### config.mk
export PLATFORM = ihp-sg13g2
export DESIGN_NAME = regfile_scoreboard
export DESIGN_NICKNAME = d
export VERILOG_FILES = /design/src/rtl/regfile_scoreboard_pkg.sv /design/src/rtl/regfile_scoreboard_sb_pend_cnt.sv /design/src/rtl/regfile_scoreboard.sv
export SDC_FILE = /design/constraint.sdc
export NUM_CORES = 1
export LEC_CHECK = 0
export BUFFER_PORTS_ARGS = -buffer_cell sg13g2_buf_2
export CORE_UTILIZATION = 44
export DETAILED_ROUTE_END_ITERATION = 10
export GPL_ROUTABILITY_DRIVEN = 0
export PLACE_DENSITY_LB_ADDON = 0.05
export SLEW_MARGIN = 5
export SYNTH_ARGS = -nofsm -noshare
export SYNTH_HDL_FRONTEND = slang
export SYNTH_SLANG_ARGS = --single-unit
### constraint.sdc
create_clock -name clk -period 2.73 [get_ports clk]
set_input_delay 0.273 -clock clk [delete_from_list [all_inputs] [get_ports clk]]
set_output_delay 0.273 -clock clk [all_outputs]
set_load 0.005 [all_outputs]
### src/rtl/regfile_scoreboard_pkg.sv
// Shared sizing constants for the register-file scoreboard.
package regfile_scoreboard_pkg;

    localparam int SB_NREG  = 32;
    localparam int SB_ASIZE = 5;
    localparam int SB_PW    = 2;

endpackage

### src/rtl/regfile_scoreboard_sb_pend_cnt.sv
// Saturating up/down pending-write counter for one architectural register.
module sb_pend_cnt #(
    parameter int PW = 2
) (
    input  logic          clk,
    input  logic          rst,
    input  logic          clr_i,
    input  logic          inc_i,
    input  logic          dec_i,
    output logic [PW-1:0] cnt_o,
    output logic          nz_o
);

    localparam logic [PW-1:0] CNT_MAX = '1;

    logic [PW-1:0] cnt_q;
    logic [PW-1:0] cnt_d;

    // Simultaneous inc and dec cancel; both directions hold at their limits.
    always_comb begin
        cnt_d = cnt_q;
        if (clr_i) begin
            cnt_d = '0;
        end else if (inc_i && !dec_i && cnt_q != CNT_MAX) begin
            cnt_d = cnt_q + PW'(1);
        end else if (dec_i && !inc_i && cnt_q != '0) begin
            cnt_d = cnt_q - PW'(1);
        end
    end

    always_ff @(posedge clk) begin
        if (!rst) begin
            cnt_q <= '0;
        end else begin
            cnt_q <= cnt_d;
        end
    end

    assign cnt_o = cnt_q;
    assign nz_o  = |cnt_q;

endmodule

### src/rtl/regfile_scoreboard.sv
// Pending-write scoreboard between decode and the regfile write port.
// Optional statistics counters enabled by defining SCOREBOARD_STATS_EN.
module regfile_scoreboard
    import regfile_scoreboard_pkg::*;
(
    input  logic                clk,
    input  logic                rst,
    input  logic                iss_valid,
    input  logic                iss_rs_use,
    input  logic [SB_ASIZE-1:0] iss_rs,
    input  logic                iss_rt_use,
    input  logic [SB_ASIZE-1:0] iss_rt,
    input  logic                iss_wen,
    input  logic [SB_ASIZE-1:0] iss_rd,
    input  logic                wb_wen,
    input  logic [SB_ASIZE-1:0] wb_waddr,
    input  logic                flush,
    output logic                stall,
    output logic                iss_accept,
    output logic [SB_NREG-1:0]  busy,
    output logic                sb_err
`ifdef SCOREBOARD_STATS_EN
    ,
    output logic [31:0]         stat_stall_cyc,
    output logic [31:0]         stat_issue_cnt
`endif
);

    localparam logic [SB_PW-1:0] PEND_MAX = '1;
    localparam logic [SB_PW-1:0] PEND_ONE = SB_PW'(1);

    logic [SB_NREG-1:0][SB_PW-1:0] pend;
    logic [SB_NREG-1:0]            nz;
    logic [SB_NREG-1:0]            inc;
    logic [SB_NREG-1:0]            dec;

    logic [SB_PW-1:0] rs_pend, rt_pend, rd_pend;
    logic             rs_haz, rt_haz, rd_sat;
    logic             wb_live;
    logic             sb_err_q, sb_err_d;

    assign pend[0] = '0;
    assign nz[0]   = 1'b0;

    for (genvar r = 1; r < SB_NREG; r++) begin : g_cnt
        sb_pend_cnt #(.PW(SB_PW)) u_cnt (
            .clk   (clk),
            .rst   (rst),
            .clr_i (flush),
            .inc_i (inc[r]),
            .dec_i (dec[r]),
            .cnt_o (pend[r]),
            .nz_o  (nz[r])
        );
    end

    // A source whose last outstanding write lands this cycle is bypassed by the regfile.
    always_comb begin
        rs_pend = pend[iss_rs];
        rt_pend = pend[iss_rt];
        rd_pend = pend[iss_rd];
        rs_haz  = iss_rs_use && iss_rs != '0 && rs_pend != '0 &&
                  !(wb_wen && wb_waddr == iss_rs && rs_pend == PEND_ONE);
        rt_haz  = iss_rt_use && iss_rt != '0 && rt_pend != '0 &&
                  !(wb_wen && wb_waddr == iss_rt && rt_pend == PEND_ONE);
        rd_sat  = iss_wen && iss_rd != '0 && rd_pend == PEND_MAX &&
                  !(wb_wen && wb_waddr == iss_rd);
    end

    assign stall      = iss_valid && !flush && (rs_haz || rt_haz || rd_sat);
    assign iss_accept = iss_valid && !flush && !stall;
    assign wb_live    = wb_wen && !flush && wb_waddr != '0;

    always_comb begin
        inc = '0;
        dec = '0;
        for (int r = 1; r < SB_NREG; r++) begin
            inc[r] = iss_accept && iss_wen && iss_rd == SB_ASIZE'(r);
            dec[r] = wb_live && wb_waddr == SB_ASIZE'(r) && nz[r];
        end
    end

    // Writeback with nothing outstanding is a pipeline bug unless the same cycle issues it.
    always_comb begin
        sb_err_d = sb_err_q;
        if (wb_live && !nz[wb_waddr] &&
            !(iss_accept && iss_wen && iss_rd == wb_waddr)) begin
            sb_err_d = 1'b1;
        end
    end

    always_ff @(posedge clk) begin
        if (!rst) begin
            sb_err_q <= 1'b0;
        end else begin
            sb_err_q <= sb_err_d;
        end
    end

    assign busy   = nz;
    assign sb_err = sb_err_q;

`ifdef SCOREBOARD_STATS_EN
    logic [31:0] stall_cyc_q, stall_cyc_d;
    logic [31:0] issue_cnt_q, issue_cnt_d;

    assign stall_cyc_d = stall_cyc_q + 32'(stall);
    assign issue_cnt_d = issue_cnt_q + 32'(iss_accept);

    always_ff @(posedge clk) begin
        if (!rst) begin
            stall_cyc_q <= '0;
            issue_cnt_q <= '0;
        end else begin
            stall_cyc_q <= stall_cyc_d;
            issue_cnt_q <= issue_cnt_d;
        end
    end

    assign stat_stall_cyc = stall_cyc_q;
    assign stat_issue_cnt = issue_cnt_q;
`endif

endmodule

# ---- After elaboration in Yosys (flattened, before gate mapping)
# Cells that the tools add are included.
dict set report totals {
  input_bits 28
  ram_bits 0
  memories 0
  ff_bits 63
  wordCells 680
  romBits 0
  output_inout_bits 35
  latch_bits 0
}
dict set report classes {
  n_shift 0
  n_lt_le_gt_ge 4
  muxes 70
  mul 0
  n_reduce_logical 411
  eq_ne 100
  n_div 0
  bitwise 1
  add_sub_neg 62
}
# operator count
set op_table {}
lappend op_table {{$logic_and 1x1->1} 240}
lappend op_table {{$eq 5x5->1 const B} 32}
lappend op_table {{$mux 2} 65}
lappend op_table {{$reduce_bool 2->1} 64}
lappend op_table {{$eq 5x4->1 const B} 16}
lappend op_table {{$logic_not 1->1} 69}
lappend op_table {{$reduce_or 2->1} 32}
lappend op_table {{$add 2x1->2 const B} 31}
lappend op_table {{$ne 2x2->1 const B} 31}
lappend op_table {{$sub 2x1->2 const B} 31}
lappend op_table {{$eq 5x3->1 const B} 8}
lappend op_table {{$bmux 2 s5} 3}
lappend op_table {{$lt 5x6->1 const B} 4}
lappend op_table {{$eq 5x2->1 const B} 4}
lappend op_table {{$eq 5x5->1} 4}
lappend op_table {{$reduce_bool 5->1} 4}
lappend op_table {{$eq 5x1->1 const B} 2}
lappend op_table {{$bmux 1 s5} 1}
lappend op_table {{$eq 2x1->1 const B} 2}
lappend op_table {{$eq 2x2->1 const B} 1}
lappend op_table {{$logic_or 1x1->1} 2}
lappend op_table {{$mux 1} 1}
lappend op_table {{$not 1->1} 1}

# ---- Longest topological paths before layout
# Gate-level depths: netlist of the first run.
dict set report logic_depth {
  ltp_word 18
  depth_mapped 13
  mapped_depth_nobuf 8
}

# ---- Modules after synthesis
# From an unflattened synthesis of the first run, not the netlist that was laid out.
dict set report hier_totals {
  cells_unflattened 784
  hier_area_um2 12016.6
}
# mod n_inst area_each_um2 cells_each seq_area_each_um2
set by_module_without_submodules {}
lappend by_module_without_submodules {sb_pend_cnt 31 223.2 15 98.0}
lappend by_module_without_submodules {regfile_scoreboard 1 5098.3 319 49.0}

# ---- Least setup slack after synthesis of the first run
# No wires, ideal clock.
dict set report synth_path {
  path_kind {input to output}
  startpoint {input port iss_rt[0]}
  endpoint {output port stall}
  t_required_ps 2457
  setup_slack_ps 1015
  path_stages 12
  arrival_ps 1442
  path_buffers 5
  cell_sequence {buf_8 > buf_8 > mux4_1 > nor2_1 > o21ai_1 > nand4_1 > a221oi_1 > nor2_2 > buf_4 > buf_8 > buf_4 > a21oi_1}
}
dict set report synth_between {
  elab_chain_len 9
  word_cells_on_any_way 15
  classes_between {2 x eq/ne; 2 x mux; 11 x reduce/logical}
}
# element line_no
set synth_lines {}
lappend synth_lines {{start, declared} regfile_scoreboard.sv:12} ;# input logic [SB_ASIZE-1:0] iss_rt,
lappend synth_lines {{$bmux 2 s5} regfile_scoreboard.sv:60} ;# rt_pend = pend[iss_rt];
lappend synth_lines {{$mux 2 (not written as such)} regfile_scoreboard.sv:60}
lappend synth_lines {{$eq 2x1->1} regfile_scoreboard.sv:65} ;# !(wb_wen && wb_waddr == iss_rt && rt_pend == PEND_ONE);
lappend synth_lines {{$logic_and 1x1->1} regfile_scoreboard.sv:65}
lappend synth_lines {{$logic_not 1->1} regfile_scoreboard.sv:65}
lappend synth_lines {{$logic_and 1x1->1 *} regfile_scoreboard.sv:64} ;# rt_haz = iss_rt_use && iss_rt != '0 && rt_pend != '0 &&
lappend synth_lines {{$logic_or 1x1->1 * (2 in a row)} regfile_scoreboard.sv:70} ;# assign stall = iss_valid && !flush && (rs_haz || rt_haz || rd_sat);
lappend synth_lines {{$logic_and 1x1->1 *} regfile_scoreboard.sv:70}
lappend synth_lines {{end, declared} regfile_scoreboard.sv:18} ;# output logic stall,
# Every way passes the cells marked *; elsewhere a longest branch is shown, timed or not. The select of a mux whose other input is x is not followed.

# ---- Worst setup path in the final report of the first run
dict set report layout_path {
  startpoint {register g_cnt[16].u_cnt.cnt_q[0]}
  endpoint {output port stall}
}
dict set report layout_between {
  elab_chain_len 9
  word_cells_on_any_way 24
  classes_between {3 x eq/ne; 6 x mux; 15 x reduce/logical}
}
# element line_no
set layout_lines {}
lappend layout_lines {{start, declared} regfile_scoreboard_sb_pend_cnt.sv:16} ;# logic [PW-1:0] cnt_q;
lappend layout_lines {{start signal, assigned} regfile_scoreboard_sb_pend_cnt.sv:35} ;# cnt_q <= cnt_d;
lappend layout_lines {{$bmux 2 s5, on equally long branches} {regfile_scoreboard.sv:59, regfile_scoreboard.sv:60}}
lappend layout_lines {{$mux 2, on equally long branches} {regfile_scoreboard.sv:59, regfile_scoreboard.sv:60}}
lappend layout_lines {{$eq 2x1->1, on equally long branches} {regfile_scoreboard.sv:63, regfile_scoreboard.sv:65}}
lappend layout_lines {{$logic_and 1x1->1, on equally long branches} {regfile_scoreboard.sv:63, regfile_scoreboard.sv:65}}
lappend layout_lines {{$logic_not 1->1, on equally long branches} {regfile_scoreboard.sv:63, regfile_scoreboard.sv:65}}
lappend layout_lines {{$logic_and 1x1->1, on equally long branches} {regfile_scoreboard.sv:62, regfile_scoreboard.sv:64}}
lappend layout_lines {{$logic_or 1x1->1} regfile_scoreboard.sv:70}
lappend layout_lines {{$logic_or 1x1->1 *} regfile_scoreboard.sv:70}
lappend layout_lines {{$logic_and 1x1->1 *} regfile_scoreboard.sv:70}
# Marked as above.

==> flow_summary.ini, run 1 <==
[outcome]
status = finished with violations
violations = max-fanout violations

[route]
avgViaCountPerCell = 7.16
route.metal3.wl_um = 16500
final_antenna_net_count = 0
firstDrtPassIters = 5
drt_iter0_drc = 513
top_layer_used = Metal5
metal4_length_um = 1920
drt_wl_total_um = 34800
route.detailed.drc = 0
num_vias = 6921
wl_metal2_um = 16300
drt-wirelength-per-cell_um = 36.1

[pwr]
clkPwrFrac_pct = 44.3
seqPwrFrac_pct = 44.9
power_uw = 2790
power.density_nw_per_um2 = 206
switching_share_pct = 18.8
peakVddDrop_uv = 2740
p_int_uw = 2260
power_frac_comb_pct = 10.8
p_leak_uw = 0.968
switching_power_uw = 525

[placement]
place_hpwl_um = 28700
placed_area_um2 = 12800
io_buffer_count = 61
post-place-ws_ps = 350

[worst_setup_path]
critPathLaunchType = register
reg2reg_from = g_cnt[10].u_cnt.cnt_o[0]
crit_path_end_kind = output pin
cp.arrival_ps = 1960
crit_path_max_fanout = 7
worstSetupPathType = reg -> out
startpoint = g_cnt[16].u_cnt.cnt_o[0]
required_ps = 2460

[yosys]
synth.area.top_cells = dfrbpq_1 24%, mux4_1 13%, nand2_1 5.7%, buf_1 5.2%, nor3_1 4.9%
yosys-top-cells-count = 101 x nand2_1, 93 x buf_1, 70 x nor3_1
ys_warn_count = 1
synth.most_common_cell = nand2_1
post_synth_num_cell_types = 36
synth_top_cell_by_area = dfrbpq_1
synth_seq_area_share_pct = 24.0
synth_ff_type = dfrbpq_1
syn_area_per_cell_um2 = 14.2
synth_seq_cells = 63
synth_area_um2 = 12900
syn_inst = 909
yosysTopAreaCellShare_pct = 24.0

[final_layout]
seqCellArea_um2 = 3090
final_util_pct = 47.7
area_growth_pct = 4.96
n_antenna_cell = 0
fillers = 1755
final_nets = 995
multi_input_area_um2 = 7870
fin_area_um2 = 13500
drive_gt1_share_pct = 9.52

[global_routing]
grt_max_degree = 17
grt_pass1_vias = 6862
grt-ovfl-total = 0
antenna_found_initial = 0
track_usage_pct = 11.2
grt_pass1_wl_um = 52100

[timing]
setup_slack_ps = 500
fanout_violations = 1
grt_setup_unrepaired = no
min_period_ps = 2230
slew_headroom_pct = 76.4
drv_slew = 0
setup_tns_ps = 0
worst_pin_slew_ps = 591
hold_viol_final = 0
skew_ps = 12.7
finalSetupViolations = 0
period_share_pct = 81.7
max_freq_mhz = 448

[clocking]
cts_max_path_buffers = 2
cts_root_buf = buf_8
cts-htree-levels = 4
worstSkewPairLatency_ps = 310
cts_hold_buf = 0
cts_setup_buffers = 0
clkTransAtPathRegs_ps = 30
clock_sinks = 63
cts_tree = built
cts_buffers = 17
cts_resized = 0

[floorplanning]
initial_core_util_pct = 45.5
die_h_um = 206
io_pins = 63
taps = 0
rows = 44
coreArea_um2 = 28300
die_area_um2 = 42500
die_width_um = 206

[min_path]
min_from = rst
hold_class = in -> reg

[job]
cap_viol_max_count = 0
==> worst paths after layout <==
kind	depth (start not counted)	slack [ps]	to
max	9	500	stall
min	3	220	sb_err
max reg2reg	11	750	g_cnt[10].u_cnt.cnt_o[1]
min reg2reg	2	350	sb_err
==> flip-flops by register name, indices dropped and copies added, names as in the netlist <==
register / count
g_cnt.u_cnt.cnt_o: 62
sb_err: 1
==> cells by family (layout without fill, tap and decap cells) <==
family | after synthesis | in the layout | share of synthesized area [%]
AND/OR/NAND/NOR | 444 | 444 | 32.5
multiplexers | 59 | 59 | 15.3
AO/OA/AOI/OAI | 117 | 117 | 10.1
other | 2 | 64 | 0.113
XOR/XNOR | 28 | 28 | 3.15
buffers and inverters | 196 | 191 | 14.9
flip-flops | 63 | 63 | 24.0
==> routing by layer <==
layer / vias up / track usage [%]
Metal3: 293 / 18.9
Metal4: 4 / 0.282
Metal2: 3307 / 26.1
Metal1: 3317 / -
Metal5: - / 0.0665
==> area by class of cell <==
| cell class | instances | area share [%] |
|---|---|---|
| tie | 64 | 3.43 |
| inverter | 38 | 1.53 |
| clock buffer | 17 | 5.54 |
| clock inverter | 1 | 0.0402 |
| timing repair buffer | 135 | 8.45 |
| sequential | 63 | 22.8 |
| multi-input combinational | 648 | 58.2 |
==> critical path, cell delays in order (launching register included) <==
cell	delay (ps)
dfrbpq_1	280
nand2_1	170
o21ai_1	130
mux4_1	230
nand3_1	140
a21oi_1	220
nor2_2	170
buf_1	130
a21oi_1	80
buf_2	110
==> metrics by stage <==
step	std cells	hold WS (ps)
final	966	222
after global routing	966	214
after CTS	966	205
after detailed placement	948	345
after global placement	948	338
after floorplan	971	303
==> power by group through the flow <==
stage	logic [uW]	clock network [uW]	registers (uW)
2_1_floorplan	244	0	1260
6_report	301	1240	1250
4_1_cts	296	1250	1250
5_1_grt	321	1300	1250
3_5_place_dp	295	0	1260
3_3_place_gp	292	0	1260
==> cell usage in the layout (no fill, tap or decap), types with 20 or more instances in the layout <==
cell type | netlist | layout
nand2_1 | 101 | 101
nor3_1 | 70 | 70
buf_2 | 27 | 68
buf_1 | 93 | 64
dfrbpq_1 | 63 | 63
tiehi | 1 | 63
and3_1 | 47 | 47
mux4_1 | 45 | 45
a21oi_1 | 40 | 40
inv_1 | 38 | 39
or2_1 | 36 | 36
nor2_1 | 34 | 34
a221oi_1 | 32 | 32
nand3_1 | 30 | 30
nor2b_1 | 21 | 21
nand4_1 | 21 | 21
o21ai_1 | 20 | 20
and2_1 | 20 | 20
Power figures use the tool's default switching activity.
==> run 2: changes to the inputs <==
==> constraint.sdc (replaced) <==
create_clock -name clk -period 2.2 [get_ports clk]
set_input_delay 0.22 -clock clk [delete_from_list [all_inputs] [get_ports clk]]
set_output_delay 0.22 -clock clk [all_outputs]
set_load 0.005 [all_outputs]
==> flow_summary.ini, run 2 (same netlist as run 1, synthesis figures left out) <==
[timing]
grt_setup_unrepaired = no
max_freq_mhz = 486
finalSetupViolations = 0
skew_ps = 15.0
min_period_ps = 2060
holdWs_ps = 182
setup_slack_ps = 144
period_share_pct = 93.5
hold_viol_final = 0
fanout_violations = 1
slew_headroom_pct = 82.2
worst_pin_slew_ps = 445
drv_slew = 0

[clocking]
cts_max_path_buffers = 2
cts-htree-levels = 4
cts_tree = built
cts_root_buf = buf_8
worstSkewPairLatency_ps = 310
clkTransAtPathRegs_ps = 30
cts_buffers = 17
cts_hold_buf = 0
clock_sinks = 63

[global_routing]
grt_pass1_vias = 6963
antenna_found_initial = 0
grt_max_degree = 17
grt_pass1_wl_um = 52400
track_usage_pct = 11.2
grt-ovfl-total = 0

[floorplanning]
die_width_um = 206
die_h_um = 206
io_pins = 63
initial_core_util_pct = 45.5
die_area_um2 = 42500
coreArea_um2 = 28300
rows = 44
taps = 0

[placement]
post-place-ws_ps = -55.4
place_hpwl_um = 28800
placed_area_um2 = 13000
io_buffer_count = 61
dpl.cell_count = 973

[min_path]
whs_endpoint = sb_err
min_path_cells = 3
hold_class = in -> reg
min_from = rst

[final_layout]
layout_common_cells = 99 x nand2_1, 79 x buf_2, 77 x buf_1, 70 x nor3_1, 63 x tiehi
instances_no_fill = 992
final_common_cell = nand2_1
n_antenna_cell = 0
multi_input_area_um2 = 7890
area_growth_pct = 7.00
fillers = 1767
largest_register_ffs = 62
final_nets = 1021
drive_gt1_share_pct = 11.1
fin_area_um2 = 13800
seqCellArea_um2 = 3090

[route]
drt-wirelength-per-cell_um = 35.5
num_vias = 6957
wl_metal2_um = 16600
drt_wl_total_um = 35200
firstDrtPassIters = 5
final_antenna_net_count = 0
metal4_length_um = 1470
avgViaCountPerCell = 7.01
route.metal3.wl_um = 17100
route.detailed.drc = 0
drt_iter0_drc = 480

[worst_setup_path]
required_ps = 1980
reg2reg_from = g_cnt[16].u_cnt.cnt_o[1]
crit_path_max_fanout = 7
worstSetupPathType = reg -> out
critPathLaunchType = register
cp.arrival_ps = 1840
rrSetupSlack_ps = 240
crit_path_end_kind = output pin
startpoint = g_cnt[17].u_cnt.cnt_o[0]
r2r-end = g_cnt[14].u_cnt.cnt_o[1]
r2r.worst_path.cells = 11

[pwr]
p_leak_uw = 0.952
power.density_nw_per_um2 = 252
peakVddDrop_uv = 5500

[outcome]
status = finished with violations
violations = max-fanout violations

[job]
cap_viol_max_count = 0
==> run 2: changes by cell type in the layout (fill, tap and decap cells not counted), moves of 2 or more <==
cell,delta
nand2_2,+2
buf_8,+2
buf_2,+11
buf_1,+13
nand2_1,-2
==> run 2: power by group <==
part | internal [uW] | total (uW) | switching [uW]
logic | 176 | 388 | 212
clock network | 1090 | 1540 | 448
registers | 1550 | 1550 | 1.23
==> run 2: worst max-delay path, stage by stage (launching register included) <==
cell	delay, ps
dfrbpq_1	290
nand2_2	120
o21ai_1	110
mux4_1	240
nand3_1	130
a21o_1	200
nand2_1	70
buf_1	180
nor3_1	100
buf_2	90
==> run 2: metrics by stage <==
stage	total power (uW)	TNS (ps)	util (%)
2_1_floorplan	1870	0	-
3_3_place_gp	1940	0	45.9
3_5_place_dp	1950	-79.0	45.9
4_1_cts	3500	0	48.5
5_1_grt	3590	0	48.6
6_report	3480	0	48.6
==> run 2: worst max path at each step <==
stage | slack [ps] | endpoint
floorplan | 580 | g_cnt[12].u_cnt.cnt_o[1]
global placement | 40 | g_cnt[14].u_cnt.cnt_o[1]
detailed placement | -60 | g_cnt[14].u_cnt.cnt_o[1]
CTS | 90 | iss_accept
global route | 20 | iss_accept
finish | 140 | iss_accept
==> run 2: final cells by class <==
| type | count | area share, % |
|---|---|---|
| clock buffers | 17 | 5.43 |
| clock inverters | 1 | 0.0395 |
| inverters | 38 | 1.50 |
| multi-input cells | 648 | 57.2 |
| flip-flops and latches | 63 | 22.4 |
| tie cells | 64 | 3.37 |
| repair buffers | 161 | 10.0 |
==> run 2: layer usage <==
metal / share of wire (%) / vias to the layer above / global-route usage [%]
Metal1: - / 3367 / -
Metal2: 47 / 3339 / 25.2
Metal3: 49 / 248 / 19.7
Metal4: 4.2 / 3 / 0.251
Metal5: 0.17 / - / 0
==> run 2: repair_timing <==
item | CTS | global route
endpoints found under the setup margin | 0 | 2
setup buffers | 0 | 1
resized for setup | 0 | 5
==> run 3: changes to the inputs <==
--- a/config.mk
+++ b/config.mk
@@ -6,7 +6,8 @@
 export NUM_CORES = 1
 export LEC_CHECK = 0
 export BUFFER_PORTS_ARGS = -buffer_cell sg13g2_buf_2
-export CORE_UTILIZATION = 44
+export CORE_ASPECT_RATIO = 1.75
+export CORE_UTILIZATION = 63
 export DETAILED_ROUTE_END_ITERATION = 10
 export GPL_ROUTABILITY_DRIVEN = 0
 export PLACE_DENSITY_LB_ADDON = 0.05
==> flow_summary.ini, run 3 (same netlist as run 1, synthesis figures left out) <==
[route]
route.detailed.drc = 0
firstDrtPassIters = 5
final_antenna_net_count = 0
drt_iter0_drc = 745
num_vias = 7460
drt-wirelength-per-cell_um = 34.2
drt_wl_total_um = 33500
avgViaCountPerCell = 7.61

[timing]
finalSetupViolations = 0
drv_slew = 0
min_period_ps = 2090
setup_tns_ps = 0
max_freq_mhz = 480
holdWs_ps = 168
slew_headroom_pct = 79.6
grt_setup_unrepaired = no
worst_pin_slew_ps = 511
hold_viol_final = 0
fanout_violations = 1
skew_ps = 10.9
period_share_pct = 94.8

[final_layout]
fillers = 1004
final_util_pct = 68.9
n_antenna_cell = 0
instances_no_fill = 980
layout_common_cells = 101 x nand2_1, 70 x nor3_1, 70 x buf_2, 70 x buf_1, 63 x tiehi
fin_area_um2 = 13700
final_common_cell = nand2_1
drive_gt1_share_pct = 10.4
seqCellArea_um2 = 3090
largest_register_ffs = 62
area_growth_pct = 6.42
final_nets = 1009
multi_input_area_um2 = 7880

[placement]
io_buffer_count = 61
dpl.cell_count = 962
placed_area_um2 = 12900
place_hpwl_um = 27200

[worst_setup_path]
r2r-end = g_cnt[25].u_cnt.cnt_o[1]
required_ps = 1980
cp_slowest_cell = dfrbpq_1
max_stage_delay_ps = 230
path_cells = mux4_1 > mux2_1 > nor4_1 > or4_1 > a221oi_1 > nor2_2 > buf_8 > buf_1 > a21oi_1 > buf_2
r2r.worst_path.cells = 11
crit_buf_inv = 3
crit_path_max_fanout = 7
reg2reg_from = g_cnt[10].u_cnt.cnt_o[1]
worstSetupPathType = reg -> out
crit_path_end_kind = output pin
cp.arrival_ps = 1870
cp_top_family = simple AND/OR/NAND/NOR gates
critPathLaunchType = register
startpoint = g_cnt[10].u_cnt.cnt_o[1]
rrSetupSlack_ps = 230

[global_routing]
antenna_found_initial = 0
grt_use_metal3_pct = 18.9
grt_max_degree = 17
use_metal4_pct = 3.45
grt-ovfl-total = 0
top_usage_layer = Metal2
track_usage_pct = 14.1
grt_pass1_vias = 6779
grt_pass1_wl_um = 49700
grt_use_metal2_pct = 35.7

[pwr]
clkPwrFrac_pct = 44.3
peakVddDrop_uv = 4060
power.density_nw_per_um2 = 254
p_int_uw = 2820
power_frac_comb_pct = 11.0
switching_power_uw = 660
seqPwrFrac_pct = 44.7
p_leak_uw = 0.450
switching_share_pct = 19.0

[floorplanning]
die_width_um = 143
io_pins = 63
taps = 0
rows = 49
die_area_um2 = 32100
initial_core_util_pct = 64.7
coreArea_um2 = 19900
die_h_um = 224

[clocking]
cts_hold_buf = 0
cts_max_path_buffers = 2
clkTransAtPathRegs_ps = 30
clock_sinks = 63
cts_root_buf = buf_8
cts-htree-levels = 4
cts_tree = built
worstSkewPairLatency_ps = 300
cts_setup_buffers = 0
cts_buffers = 17
cts_resized = 0

[min_path]
min_from = rst
whs_endpoint = sb_err
hold_class = in -> reg
min_path_cells = 3

[outcome]
status = finished with violations
violations = max-fanout violations

[job]
cap_viol_max_count = 0
run 3: worst max path at each step:
stage          cells after the start  slack [ps]                       end
3_5_place_dp                      13          70  g_cnt[25].u_cnt.cnt_o[1]
3_3_place_gp                      11         120   g_cnt[2].u_cnt.cnt_o[0]
4_1_cts                            8          60                     stall
6_report                          10         110                     stall
5_1_grt                           10         0.5                     stall
2_1_floorplan                     10         580  g_cnt[12].u_cnt.cnt_o[1]
run 3: power by group through the flow:
stage	logic (uW)	registers (uW)	clock network [uW]
3_5_place_dp	370	1570	0
5_1_grt	405	1550	1600
3_3_place_gp	364	1570	0
4_1_cts	371	1550	1550
2_1_floorplan	303	1570	0
6_report	381	1550	1540
run 3: cell type report:
cell class | instances | area share (%)
multi-input combinational | 648 | 57.5
sequential | 63 | 22.5
clock inverter | 1 | 0.0397
tie | 64 | 3.39
inverter | 38 | 1.51
timing repair buffer | 149 | 9.62
clock buffer | 17 | 5.46
run 3: worst min-delay path, stage by stage:
cell	delay (ps)
buf_2	70
and2_1	70
a21o_1	80
run 3: layer usage:
metal	up-vias	wire (um)	part of all wire, %
Metal5	-	246	0.73
Metal4	35	5380	16
Metal3	658	12500	37
Metal2	3406	15400	46
Metal1	3361	-	-
run 3: per-stage QoR:
step | power (uW) | worst slack [ps]
finish | 3480 | 115
global route | 3560 | 0.488
CTS | 3470 | 63.0
detailed placement | 1940 | 69.6
global placement | 1930 | 122
floorplan | 1870 | 580
